==> config.mk <==
export PLATFORM = asap7
export DESIGN_NAME = uart_status_reporter
export DESIGN_NICKNAME = d
export VERILOG_FILES = /design/src/rtl/uart_status_reporter_pkg.sv /design/src/rtl/uart_status_reporter_tx_handshake.sv /design/src/rtl/uart_status_reporter.sv
export SDC_FILE = /design/constraint.sdc
export NUM_CORES = 1
export LEC_CHECK = 0
export ABC_CLOCK_PERIOD_IN_PS = 440
export BUFFER_PORTS_ARGS = -buffer_cell BUFx2_ASAP7_75t_R
export CORE_MARGIN = 1.5
export CORE_UTILIZATION = 40
export CORNER = BC
export CTS_CLUSTER_DIAMETER = 20
export DETAILED_ROUTE_END_ITERATION = 16
export PLACE_DENSITY = 0.69
export SETUP_SLACK_MARGIN = 50.0
export SLEW_MARGIN = 0
export SYNTH_ARGS = -nofsm -noshare
export SYNTH_HDL_FRONTEND = slang
export SYNTH_SLANG_ARGS = --single-unit
==> constraint.sdc <==
# times in ps, capacitances in fF
create_clock -name i_clk -period 440 [get_ports i_clk]
set_input_delay 22 -clock i_clk [delete_from_list [all_inputs] [get_ports i_clk]]
set_output_delay 22 -clock i_clk [all_outputs]
set_load 5 [all_outputs]
==> src/rtl/uart_status_reporter_pkg.sv <==
// Shared definitions for the host-link reply path: frame characters, status codes,
// counter-select range and the state encodings used by the reporter and its tx handshake.
package uart_status_reporter_pkg;

    localparam logic [7:0] ASCII_BASE_DEF = 8'h30;   // '0'
    localparam logic [7:0] STOP_CHAR_DEF  = 8'h73;   // 's', same as the host stop signal

    localparam logic [7:0] STAT_ACK     = 8'h41;     // 'A' shift finished
    localparam logic [7:0] STAT_TIMEOUT = 8'h54;     // 'T' no done pulse in time
    localparam logic [7:0] STAT_RANGE   = 8'h52;     // 'R' counter select not c0..c3

    localparam logic [2:0] C0_SEL     = 3'd2;
    localparam logic [2:0] C3_SEL     = 3'd5;
    localparam logic [2:0] FRAME_LAST = 3'd4;

    typedef enum logic [1:0] {
        ST_IDLE,
        ST_WAIT_DONE,
        ST_SEND
    } rpt_state_t;

    typedef enum logic {
        HS_LOAD,
        HS_WAIT_ACCEPT
    } hs_state_t;

    typedef struct packed {
        logic       pll;
        logic [2:0] sel;
        logic       dir;
        logic [7:0] periods;
    } shift_cmd_t;

    function automatic logic sel_in_range(input logic [2:0] sel);
        return (sel >= C0_SEL) && (sel <= C3_SEL);
    endfunction

    // Generator number 0..7 = {pll, counter}; out-of-range selects report counter 0.
    function automatic logic [7:0] gen_byte(input logic [7:0] base, input shift_cmd_t cmd);
        logic [1:0] cnt_idx;
        cnt_idx = sel_in_range(cmd.sel) ? 2'(cmd.sel - C0_SEL) : 2'b00;
        return base + {5'b00000, cmd.pll, cnt_idx};
    endfunction

endpackage

==> src/rtl/uart_status_reporter_tx_handshake.sv <==
// Byte handshake towards the UART transmitter: raise load with a byte while tx is ready,
// hold both stable until tx drops ready (byte taken), then release. Usable by any tx source.
module uart_status_reporter_tx_handshake
    import uart_status_reporter_pkg::*;
(
    input  logic       clk,
    input  logic       rst,
    input  logic       send_en,
    input  logic [7:0] byte_in,
    input  logic       tx_ready,
    output logic [7:0] tx_data,
    output logic       tx_load,
    output logic       accepted
);

    hs_state_t state_reg;

    always_ff @(posedge clk or posedge rst) begin
        if (rst) begin
            state_reg <= HS_LOAD;
            tx_data   <= 8'h00;
            tx_load   <= 1'b0;
        end else begin
            case (state_reg)
                HS_LOAD: begin
                    if (send_en && tx_ready) begin
                        tx_data   <= byte_in;
                        tx_load   <= 1'b1;
                        state_reg <= HS_WAIT_ACCEPT;
                    end
                end
                HS_WAIT_ACCEPT: begin
                    if (!tx_ready) begin
                        tx_load   <= 1'b0;
                        state_reg <= HS_LOAD;
                    end
                end
                default: begin
                    tx_load   <= 1'b0;
                    state_reg <= HS_LOAD;
                end
            endcase
        end
    end

    // Byte is taken on the cycle the transmitter drops ready while we hold load.
    assign accepted = (state_reg == HS_WAIT_ACCEPT) && !tx_ready;

endmodule

==> src/rtl/uart_status_reporter.sv <==
// Host-link return path: latch a decoded shift command, wait for the phase shift to finish
// (or time out), then send the 5-byte reply frame status/gen/dir/periods/stop over UART tx.
module uart_status_reporter
    import uart_status_reporter_pkg::*;
#(
    parameter int unsigned TIMEOUT_CYCLES = 1_000_000,
    parameter logic [7:0]  ASCII_BASE     = ASCII_BASE_DEF,
    parameter logic [7:0]  STOP_CHAR      = STOP_CHAR_DEF
) (
    input  logic       i_clk,
    input  logic       i_rst,
    input  logic       i_shift_ready,
    input  logic       i_pll_to_update,
    input  logic [2:0] i_phasecounterselect,
    input  logic       i_phaseupdown,
    input  logic [7:0] i_periods_to_process,
    input  logic       i_shift_done,
    input  logic       i_tx_ready,
    output logic [7:0] o_tx_data,
    output logic       o_tx_load,
    output logic       o_busy,
    output logic [7:0] o_drop_count
);

    localparam int TIMER_W = (TIMEOUT_CYCLES > 1) ? $clog2(TIMEOUT_CYCLES) : 1;
    localparam logic [TIMER_W-1:0] TIMER_LAST = TIMER_W'(TIMEOUT_CYCLES - 1);

    rpt_state_t         state_reg;
    shift_cmd_t         cmd_reg;
    logic [7:0]         status_reg;
    logic [TIMER_W-1:0] timer_reg;
    logic [2:0]         idx_reg;
    logic               busy_reg;
    logic [7:0]         drop_reg;

    logic [7:0] frame_byte;
    logic       send_en;
    logic       accepted;

    always_comb begin
        frame_byte = STOP_CHAR;
        case (idx_reg)
            3'd0:    frame_byte = status_reg;
            3'd1:    frame_byte = gen_byte(ASCII_BASE, cmd_reg);
            3'd2:    frame_byte = ASCII_BASE + {7'b0000000, cmd_reg.dir};
            3'd3:    frame_byte = cmd_reg.periods;
            default: frame_byte = STOP_CHAR;
        endcase
    end

    assign send_en = (state_reg == ST_SEND);

    always_ff @(posedge i_clk or posedge i_rst) begin
        if (i_rst) begin
            state_reg  <= ST_IDLE;
            cmd_reg    <= '0;
            status_reg <= 8'h00;
            timer_reg  <= '0;
            idx_reg    <= 3'd0;
            busy_reg   <= 1'b0;
            drop_reg   <= 8'h00;
        end else begin
            // Commands arriving outside IDLE (including the IDLE re-entry cycle) are dropped.
            if (i_shift_ready && (state_reg != ST_IDLE) && (drop_reg != 8'hFF)) begin
                drop_reg <= drop_reg + 8'd1;
            end

            case (state_reg)
                ST_IDLE: begin
                    if (i_shift_ready) begin
                        cmd_reg   <= '{pll:     i_pll_to_update,
                                       sel:     i_phasecounterselect,
                                       dir:     i_phaseupdown,
                                       periods: i_periods_to_process};
                        busy_reg  <= 1'b1;
                        timer_reg <= '0;
                        idx_reg   <= 3'd0;
                        if (!sel_in_range(i_phasecounterselect)) begin
                            status_reg <= STAT_RANGE;
                            state_reg  <= ST_SEND;
                        end else begin
                            state_reg  <= ST_WAIT_DONE;
                        end
                    end
                end
                ST_WAIT_DONE: begin
                    if (i_shift_done) begin
                        status_reg <= STAT_ACK;
                        state_reg  <= ST_SEND;
                    end else if (timer_reg == TIMER_LAST) begin
                        status_reg <= STAT_TIMEOUT;
                        state_reg  <= ST_SEND;
                    end else begin
                        timer_reg <= timer_reg + TIMER_W'(1);
                    end
                end
                ST_SEND: begin
                    if (accepted) begin
                        if (idx_reg == FRAME_LAST) begin
                            idx_reg   <= 3'd0;
                            busy_reg  <= 1'b0;
                            state_reg <= ST_IDLE;
                        end else begin
                            idx_reg <= idx_reg + 3'd1;
                        end
                    end
                end
                default: begin
                    busy_reg  <= 1'b0;
                    state_reg <= ST_IDLE;
                end
            endcase
        end
    end

    uart_status_reporter_tx_handshake u_tx_handshake (
        .clk      (i_clk),
        .rst      (i_rst),
        .send_en  (send_en),
        .byte_in  (frame_byte),
        .tx_ready (i_tx_ready),
        .tx_data  (o_tx_data),
        .tx_load  (o_tx_load),
        .accepted (accepted)
    );

    assign o_busy       = busy_reg;
    assign o_drop_count = drop_reg;

endmodule

==> results of run 1 <==
==> metal layers <==
metal | global-route usage | up-vias
M1 | - | 1326
M2 | 0.128 | 1885
M3 | 0.110 | 180
M4 | 0.0148 | 33
M5 | 0.0288 | 0
M6 | 0 | 0
M7 | 0 | -
==> synth_stat cells, types with 3 or more instances <==
master	instances	area share
DFFASRHQNx1	62	0.48
INVx1	46	0.041
NAND2x1	28	0.050
OA21x2	28	0.058
AO21x1	18	0.032
BUFx2	17	0.025
OAI21x1	16	0.038
OR3x1	15	0.027
AND2x2	14	0.025
OR4x1	14	0.029
AOI21x1	12	0.029
NOR2x1	11	0.020
AND3x1	9	0.016
OR5x1	8	0.019
XNOR2x2	7	0.023
OR2x2	6	0.011
AO22x1	5	0.013
AND4x1	4	0.0083
AO32x1	4	0.0095
OAI22x1	3	0.0089
==> repair_timing <==
item | 4_1_cts | 5_1_grt
hold buffers | 23 | 2
gates resized for setup | 0 | 0
endpoints found under the hold margin | 17 | 2
==> how the worst max path moves through the flow <==
stage | startpoint | to | slack (ps) | cells after the start
final | state_reg[0] | timer_reg[8] | 94 | 7
after global routing | state_reg[0] | timer_reg[8] | 82 | 7
after CTS | state_reg[0] | timer_reg[8] | 98 | 7
after detailed placement | state_reg[0] | timer_reg[8] | 102 | 7
after floorplan | timer_reg[1] | timer_reg[17] | 174 | 8
after global placement | state_reg[0] | timer_reg[8] | 107 | 7
==> metrics by stage <==
stage / worst slack (ps) / power (uW) / instance area, um2 / hold slack [ps] / utilization
4_1_cts: 97.8 / 878 / 58.5 / 0.0254 / 0.491
2_1_floorplan: 174 / 655 / 51.6 / 17.5 / -
3_3_place_gp: 107 / 698 / 54.9 / 34.6 / 0.462
3_5_place_dp: 102 / 702 / 54.9 / 34.4 / 0.462
6_report: 94.4 / 874 / 58.6 / 2.06 / 0.493
5_1_grt: 82.0 / 903 / 58.6 / 0.249 / 0.493
==> placed cells by master, fill, tap and decap left out, types with 2 or more instances in the layout <==
cell type / synthesis / final
AO32x1: 4 / 4
BUFx2: 17 / 60
OR3x1: 15 / 15
DFFASRHQNx1: 62 / 62
TIEHIx1: 1 / 62
AND4x1: 4 / 4
OAI21x1: 16 / 16
OA21x2: 28 / 28
AND3x1: 9 / 9
BUFx4: 0 / 9
AO22x1: 5 / 5
AND5x1: 2 / 2
AOI22x1: 2 / 2
INVx1: 46 / 45
BUFx3: 2 / 2
OA211x2: 2 / 2
AND2x2: 14 / 14
XNOR2x2: 7 / 7
NOR2x1: 11 / 11
BUFx8: 0 / 2
AO21x1: 18 / 18
OAI22x1: 3 / 3
AOI21x1: 12 / 12
NOR3x1: 2 / 2
NAND2x1: 28 / 28
OR4x1: 14 / 14
INVx3: 0 / 2
OR5x1: 8 / 8
OR2x2: 6 / 6
==> worst reg2reg max path, stage by stage, from the launching register on <==
cell and delay [ps]:
DFFASRHQNx1 68, INVx1 44, AND2x2 44, AND5x1 29
AO21x1 59, BUFx3 42, OR5x1 37, NAND2x1 9
==> power groups by stage <==
| stage | registers, uW | logic, uW | clock network, uW |
|---|---|---|---|
| 5_1_grt | 341 | 380 | 181 |
| 6_report | 336 | 365 | 173 |
| 2_1_floorplan | 315 | 340 | 0 |
| 3_3_place_gp | 341 | 357 | 0 |
| 4_1_cts | 337 | 366 | 176 |
| 3_5_place_dp | 341 | 361 | 0 |
==> final cells by class <==
class | instances | area, um2
clock inverter | 4 | 0.335
multi-input combinational | 211 | 21.6
inverter | 46 | 2.03
tap | 80 | 2.33
fill | 605 | 60.4
sequential | 62 | 23.5
clock buffer | 12 | 1.50
timing repair buffer | 62 | 4.55
tie | 62 | 2.71
==> logic make-up (layout without fill, tap and decap cells) <==
family	after synthesis	count (layout)
buffers and inverters	67	124
flip-flops	62	62
other	1	62
XOR/XNOR	7	7
AND/OR/NAND/NOR	113	113
AO/OA/AOI/OAI	91	91
==> results.cfg, run 1 <==
[clock_tree]
cts_root_buf = BUFx4
clkLatencyLatePin_ps = 46
cts_tree = done
numCtsBuffers = 9
cts.sinks = 62
clk_path_buf_depth = 2
cts_setup_buffers = 0
cts.htree.levels = 3
clkTransAtPathRegs_ps = 17

[yosys]
synth_ff_type = DFFASRHQNx1
synth.cell_area_um2 = 48.9
synth_comb_area_leader = simple AND/OR/NAND/NOR gates
synth-adder-area-share = 0
syn_avg_cell_area_um2 = 0.143
synth_xor_area_frac = 0.0230
ys_ff_latch = 62
yosys_warnings = 1
synth_compound_area_frac = 0.203
async_flop_share = 1.00
synth-simple-area-share = 0.216
synthCells = 341
synth_cell_type_count = 28
synth.yosys.seq_area_share = 0.481

[worst_setup_path]
arrival_ps = 378
rrSetupSlack_ps = 94
path_buf_inv = 2
worstRegToRegCells = 7
crit_required_ps = 473
rr_startpoint = state_reg[0]
path_cells = INVx1, AND2x2, AND5x1, AO21x1, BUFx3, OR5x1, NAND2x1
max_stage_delay_ps = 68
r2r-end = timer_reg[8]
crit_fanout = 22
end_kind = flop
crit_path_start_kind = flop
cp_slowest_cell = DFFASRHQNx1
critPathTopFamily = simple AND/OR/NAND/NOR gates
path_class = reg2reg

[sta]
worstMarginPinSlew_ps = 221
rsz0062_at_grt = no
fmax_mhz = 2890
slew_viol_final = 0
clock-skew-final_ps = 2.95
finalWorstPathRequiredPeriod_ps = 346
final_hold_viol_count = 0
maxSlewHeadroom = 0.309
period_share = 0.785
setup_viol_count_final = 0
fin_setup_tns_ps = 0

[drt]
firstDrtPassIters = 3
wl_per_cell_um = 1.71
wl_m3_um = 459
drtIter0Drc = 100
antenna_left = 0
highest_layer = M5
m2Wirelength_um = 354
via_per_inst = 6.35
drc = 0
drt-total-wl_um = 924
vias = 3424
wl_m4_um = 66

[die]
core-area_um2 = 119
chipWidth_um = 14.1
initial_utilization = 0.411
die_h_um = 14.1
dieArea_um2 = 198
fp-row-count = 40
num_io_pins = 36

[power]
clock_power_share = 0.198
cellPowerDensity_mw_per_mm2 = 14900
comb_power_share = 0.418
p_leak_uw = 0.0274
swShare = 0.392
net-switching-power_uw = 343
seqPwrFrac = 0.384
intPower_uw = 532
vdd_ir_drop_max_uv = 6070

[placed_design]
routabilityCongestion = 0.503
portBuffers = 35
hpwl_um = 641
dp_cells = 498

[min_path]
hp-class = in2reg
holdPathStages = 3
hold_path_startpoint = i_periods_to_process[4]
whs_endpoint = cmd_reg[4]

[job]
maxCapViolations = 0

[global_routing]
first_global_vias = 3198
grt_usage = 0.0571
grt_max_degree = 63
grt_overflow = 0
grt_pass1_wl_mm = 1.48

[cells_and_area]
drive_above_1_share = 0.298
largest_register_ffs = 20
final_cell_count_no_fill = 539
syn2layout_area_growth_pct = 19.8
fin_nets = 472
diodes = 0

[run_status]
outcome = finished, final reports clean
Note: power is estimated with default switching activity, not from simulation.
==> run 2: changes to the inputs <==
--- a/config.mk
+++ b/config.mk
@@ -5,14 +5,15 @@
 export SDC_FILE = /design/constraint.sdc
 export NUM_CORES = 1
 export LEC_CHECK = 0
-export ABC_CLOCK_PERIOD_IN_PS = 440
+export ABC_AREA = 1
+export ABC_CLOCK_PERIOD_IN_PS = 290
 export BUFFER_PORTS_ARGS = -buffer_cell BUFx2_ASAP7_75t_R
 export CORE_MARGIN = 1.5
 export CORE_UTILIZATION = 40
 export CORNER = BC
 export CTS_CLUSTER_DIAMETER = 20
 export DETAILED_ROUTE_END_ITERATION = 16
-export PLACE_DENSITY = 0.69
+export PLACE_DENSITY = 0.71
 export SETUP_SLACK_MARGIN = 50.0
 export SLEW_MARGIN = 0
 export SYNTH_ARGS = -nofsm -noshare
==> constraint.sdc (replaced) <==
# times in ps, capacitances in fF
create_clock -name i_clk -period 290 [get_ports i_clk]
set_input_delay 14.5 -clock i_clk [delete_from_list [all_inputs] [get_ports i_clk]]
set_output_delay 14.5 -clock i_clk [all_outputs]
set_load 5 [all_outputs]
==> run 2 against run 1 <==
Global-route usage grew 0.44 points. Flip-flop and latch count is the same. Die area grew 17%. Register-to-register slack lost 34 ps. Critical path type unchanged. Critical endpoint is now timer_reg[16]. Largest cell class is now multi-input combinational cells.
==> results.cfg, run 2 <==
[yosys]
synth_cell_type_count = 34
synth_common_cells = 64 x INVx1, 62 x DFFASRHQNx1, 62 x NOR2x1
synth.yosys.seq_area_share = 0.397
synthCells = 443
ys_ff_latch = 62
synth_ff_type = DFFASRHQNx1
syn_avg_cell_area_um2 = 0.134
synth_area_leaders = DFFASRHQNx1 40%, NOR2x1 9.2%, NAND2x1 9.0%, OAI21x1 6.7%, INVx1 4.7%
synth.cell_area_um2 = 59.3
yosys_warnings = 1
async_flop_share = 1.00
yosys.area.top_type = DFFASRHQNx1
yosysMostFrequentCell = INVx1
synth_top_area_share = 0.397

[die]
num_io_pins = 36
chipWidth_um = 15.2
core-area_um2 = 144
initial_utilization = 0.411
die_h_um = 15.2
dieArea_um2 = 230
fp-row-count = 44

[drt]
drc = 0
via_per_inst = 6.11
wl_per_cell_um = 1.67
antenna_left = 0
vias = 4030
drtIter0Drc = 121
firstDrtPassIters = 3
drt-total-wl_mm = 1.10

[sta]
final_hold_viol_count = 0
fmax_mhz = 4350
clock-skew-final_ps = 4.33
rsz0062_at_grt = no
worstMarginPinSlew_ps = 227
slew_viol_final = 0
period_share = 0.792
fin_setup_tns_ps = 0
finalWorstPathRequiredPeriod_ps = 230
fin_hold_ws_ps = 2.91
setup_viol_count_final = 0
maxSlewHeadroom = 0.291

[worst_setup_path]
cp.depth = 8
worstRegToRegCells = 8
max_stage_delay_ps = 64
path_class = reg2reg
r2r-end = timer_reg[16]
cp-endpoint = timer_reg[16]
crit_start = timer_reg[12]
crit_fanout = 11
arrival_ps = 263
cpMostUsedCell = NAND2x1
crit_path_start_kind = flop
end_kind = flop
path_cells = NAND2x1, NOR2x1, NAND2x2, NOR2x2, AOI21x1, BUFx3, OAI21x1, NAND2x1
crit_required_ps = 323
critPathTopFamily = simple AND/OR/NAND/NOR gates
rr_startpoint = timer_reg[12]
path_buf_inv = 1
rrSetupSlack_ps = 60
cp_slowest_cell = DFFASRHQNx1

[power]
intPower_uw = 829
swShare = 0.424
comb_power_share = 0.462
seqPwrFrac = 0.344
cellPowerDensity_mw_per_mm2 = 20600
net-switching-power_uw = 611
clock_power_share = 0.195
p_leak_uw = 0.0325
vdd_ir_drop_max_uv = 5740

[global_routing]
grt_pass1_wl_mm = 1.84
grt_overflow = 0
first_global_vias = 3892
grt_max_degree = 63
grt_usage = 0.0615

[cells_and_area]
final_cell_mix = 66 x BUFx2, 63 x INVx1, 62 x NOR2x1, 62 x DFFASRHQNx1, 62 x TIEHIx1
syn2layout_area_growth_pct = 17.9
final_util = 0.484
drive_above_1_share = 0.250
final_cell_count_no_fill = 660
largest_register_ffs = 20
fin_nets = 585
final_common_cell = BUFx2
diodes = 0

[placed_design]
hpwl_um = 816
portBuffers = 35
routabilityCongestion = 0.534
dp_cells = 614

[clock_tree]
cts.htree.levels = 3
cts_root_buf = BUFx4
cts.sinks = 62
numCtsBuffers = 9
cts-resized-gates = 0
cts_tree = done
clkTransAtPathRegs_ps = 17
clkLatencyLatePin_ps = 47
clk_path_buf_depth = 2
cts_setup_buffers = 0

[min_path]
hp-class = in2reg
hold_path_startpoint = i_periods_to_process[1]

[run_status]
outcome = finished, final reports clean

[job]
maxCapViolations = 0
-- run 2: changes by cell type in the layout (fill, tap and decap cells not counted), sizes merged, moves of 7 or more --
cell   change
OAI21     +18
XOR2      +11
NAND3     +12
INV       +21
OA21      -17
OR4       -10
OR5        -8
BUF        +7
OR3       -15
AO21      +11
NOR2      +55
NAND2     +35
-- run 2: what timing repair did --
item / 4_1_cts / 5_1_grt
hold buffers: 30 / 0
setup endpoints to repair: 0 / 0
endpoints found under the hold margin: 17 / 0
-- run 2: power by group through the flow --
stage / Clock (uW) / Combinational [uW] / Sequential (uW)
after CTS: 284 / 669 / 495
after global placement: 0 / 652 / 500
after detailed placement: 0 / 657 / 502
final: 280 / 665 / 495
after global routing: 295 / 696 / 500
after floorplan: 0 / 592 / 476
-- run 2: area by class of cell --
cell class	count	area [um2]
Tap cell	88	2.57
Sequential cell	62	23.5
Inverter	68	3.12
Fill cell	763	74.5
Timing Repair Buffer	68	5.00
Multi-Input combinational cell	296	31.0
Clock inverter	3	0.262
Tie cell	62	2.71
Clock buffer	13	1.69
-- run 2: worst min path at each step --
stage / endpoint / slack (ps) / depth (start not counted)
after detailed placement: cmd_reg[7] / 30 / 2
after floorplan: status_reg[0] / 17 / 2
after CTS: cmd_reg[5] / 2 / 4
final: cmd_reg[1] / 3 / 4
after global placement: cmd_reg[5] / 29 / 2
after global routing: cmd_reg[5] / 0.8 / 4
-- run 2: metal layers --
metal / global-route usage / vias up / wire, um
M2: 0.141 / 2230 / 450
M6: 0 / 0 / 0
M5: 0.0212 / 0 / 34
M3: 0.122 / 178 / 541
M7: 0 / - / 0
M4: 0.0158 / 33 / 74
M1: - / 1589 / -
-- run 2: through the flow --
step	setup WS [ps]	total power, uW	area (um2)
after floorplan	82.5	1070	61.9
after global placement	69.3	1150	65.7
after detailed placement	65.4	1160	65.7
after CTS	62.1	1450	69.9
after global routing	53.0	1490	69.9
final	60.3	1440	69.9
-- run 2: logic make-up after synthesis --
kind of cell | share of synthesized area
xor gates and xnor gates | 0.0379
AOI/OAI and AO/OA | 0.183
buffers and inverters | 0.0792
and+or+nand+nor | 0.303
DFF | 0.397
other | 0.000738
-- run 2: tightest hold or removal path, cell delays in order --
cell and delay (ps):
BUFx2 10, BUFx2 12, BUFx2 12, AO21x1 14
==> run 3: changes to the inputs <==
--- a/config.mk
+++ b/config.mk
@@ -6,14 +6,14 @@
 export NUM_CORES = 1
 export LEC_CHECK = 0
 export ABC_AREA = 1
-export ABC_CLOCK_PERIOD_IN_PS = 290
+export ABC_CLOCK_PERIOD_IN_PS = 230
 export BUFFER_PORTS_ARGS = -buffer_cell BUFx2_ASAP7_75t_R
 export CORE_MARGIN = 1.5
 export CORE_UTILIZATION = 40
 export CORNER = BC
 export CTS_CLUSTER_DIAMETER = 20
 export DETAILED_ROUTE_END_ITERATION = 16
-export PLACE_DENSITY = 0.71
+export PLACE_DENSITY = 0.69
 export SETUP_SLACK_MARGIN = 50.0
 export SLEW_MARGIN = 0
 export SYNTH_ARGS = -nofsm -noshare
==> constraint.sdc (replaced) <==
# times in ps, capacitances in fF
create_clock -name i_clk -period 230 [get_ports i_clk]
set_input_delay 11.5 -clock i_clk [delete_from_list [all_inputs] [get_ports i_clk]]
set_output_delay 11.5 -clock i_clk [all_outputs]
set_load 5 [all_outputs]
==> run 3 against run 2 <==
Global-route usage rose by 0.44 points. Highest routed layer unchanged. Largest power group unchanged. Largest cell class unchanged. Core utilization up 6.4 points. Worst hold slack lost 1.8 ps. Wire length grew 11%. Critical endpoint is now status_reg[1].
==> results.cfg, run 3 (synthesis results as in run 2) <==
[run_status]
outcome = finished, final reports clean

[sta]
period_share = 0.795
rsz0062_at_grt = yes
setup_ws_ps = 47.2
finalWorstPathRequiredPeriod_ps = 183
fmax_mhz = 5470
fin_setup_tns_ps = 0
fin_hold_ws_ps = 1.16
setup_viol_count_final = 0
maxSlewHeadroom = 0.682
final_hold_viol_count = 0
clock-skew-final_ps = 2.66
worstMarginPinSlew_ps = 102
slew_viol_final = 0

[clock_tree]
clk_path_buf_depth = 2
cts_tree = done
numCtsBuffers = 9
clkLatencyLatePin_ps = 47
clkTransAtPathRegs_ps = 16
cts.sinks = 62
cts_root_buf = BUFx4
cts.htree.levels = 3

[die]
fp-row-count = 44
chipWidth_um = 15.2
die_h_um = 15.2
dieArea_um2 = 230
core-area_um2 = 144
initial_utilization = 0.411
num_io_pins = 36

[drt]
drc = 0
via_per_inst = 6.10
firstDrtPassIters = 4
vias = 4546
wl_per_cell_um = 1.64
antenna_left = 0
drt-total-wl_mm = 1.22
drtIter0Drc = 77

[cells_and_area]
fin_nets = 670
drive_above_1_share = 0.384
diodes = 0
final_common_cell = BUFx2
final_cell_mix = 79 x BUFx2, 64 x BUFx3, 62 x DFFASRHQNx1, 62 x TIEHIx1
syn2layout_area_growth_pct = 33.6
largest_register_ffs = 20
fill_cells = 690

[global_routing]
grt_usage = 0.0659
grt_overflow = 0
first_global_vias = 4251
grt_pass1_wl_mm = 1.97
grt_max_degree = 35

[power]
finalPower_uw = 1980
p_leak_uw = 0.0443
vdd_ir_drop_max_uv = 6960
cellPowerDensity_mw_per_mm2 = 25000

[placed_design]
hpwl_um = 843
portBuffers = 35
routabilityCongestion = 0.521
dp_worst_setup_slack_ps = 22.4

[min_path]
hp-class = in2reg
holdPathStages = 4

[worst_setup_path]
crit_required_ps = 263
end_kind = flop
crit_start = timer_reg[0]
path_class = reg2reg
worstRegToRegCells = 6
arrival_ps = 216
rrSetupSlack_ps = 47
rr_startpoint = timer_reg[0]
r2r-end = status_reg[1]
crit_fanout = 6
cp_slowest_cell = DFFASRHQNx1
path_cells = NOR2x2, AND4x2, AOI21x1, BUFx6f, OR2x6, OAI21x1
max_stage_delay_ps = 51
crit_path_start_kind = flop
cp-endpoint = status_reg[1]

[job]
maxCapViolations = 0
run 3: timing repair:
action | CTS | global route
setup buffers | 31 | 26
pin swaps | 14 | 15
endpoints found under the hold margin | 45 | 1
gates resized for setup | 20 | 20
hold buffers | 42 | 1
gates cloned | 1 | 1
endpoints found under the setup margin | 36 | 40
run 3: worst min path at each step:
stage | start | endpoint | slack (ps)
after CTS | i_periods_to_process[7] | cmd_reg[7] | 0.3
after global placement | i_periods_to_process[5] | cmd_reg[5] | 26
after global routing | i_shift_done | status_reg[4] | 0.1
final | i_shift_done | status_reg[4] | 1
after detailed placement | i_periods_to_process[5] | cmd_reg[5] | 27
after floorplan | i_shift_done | status_reg[0] | 14
run 3: power by group:
group	leakage, uW	total, uW	internal [uW]	switching, uW
logic	0.0359	1030	457	573
registers	0.00679	602	514	87.8
clock network	0.00155	346	185	161
total	0.0443	1980	1160	822
run 3: worst max-delay path, delay by kind of cell, from the launching register on:
kind	cells	cell delay (ps)
AND/OR/NAND/NOR	3	73
flip-flops	1	51
AO/OA/AOI/OAI	2	23
buffers and inverters	1	18
run 3: through the flow:
step                instances  utilization  instance area (um2)
floorplan                 504            -                 62.1
global placement          627        0.464                 67.0
detailed placement        627        0.464                 67.0
CTS                       717        0.524                 75.6
global route              745        0.549                 79.2
finish                    745        0.549                 79.2
run 3: layer usage:
layer	global-route usage	routed length, um	part of all wire
M7	0	0	0
M6	0	0	0
M5	0.0235	34	0.028
M4	0.0184	94	0.077
M3	0.132	619	0.51
M2	0.147	472	0.39
run 3: layout make-up:
class / count / area [um2] / share of cell area
tie: 62 / 2.71 / 0.0342
sequential: 62 / 23.5 / 0.297
clock buffer: 13 / 1.63 / 0.0206
inverter: 68 / 3.25 / 0.0411
clock inverter: 3 / 0.277 / 0.00350
tap: 88 / 2.57 / 0.0324
timing repair buffer: 151 / 12.6 / 0.159
multi-input combinational: 297 / 32.6 / 0.412
timing repair inverter: 1 / 0.0875 / 0.00110
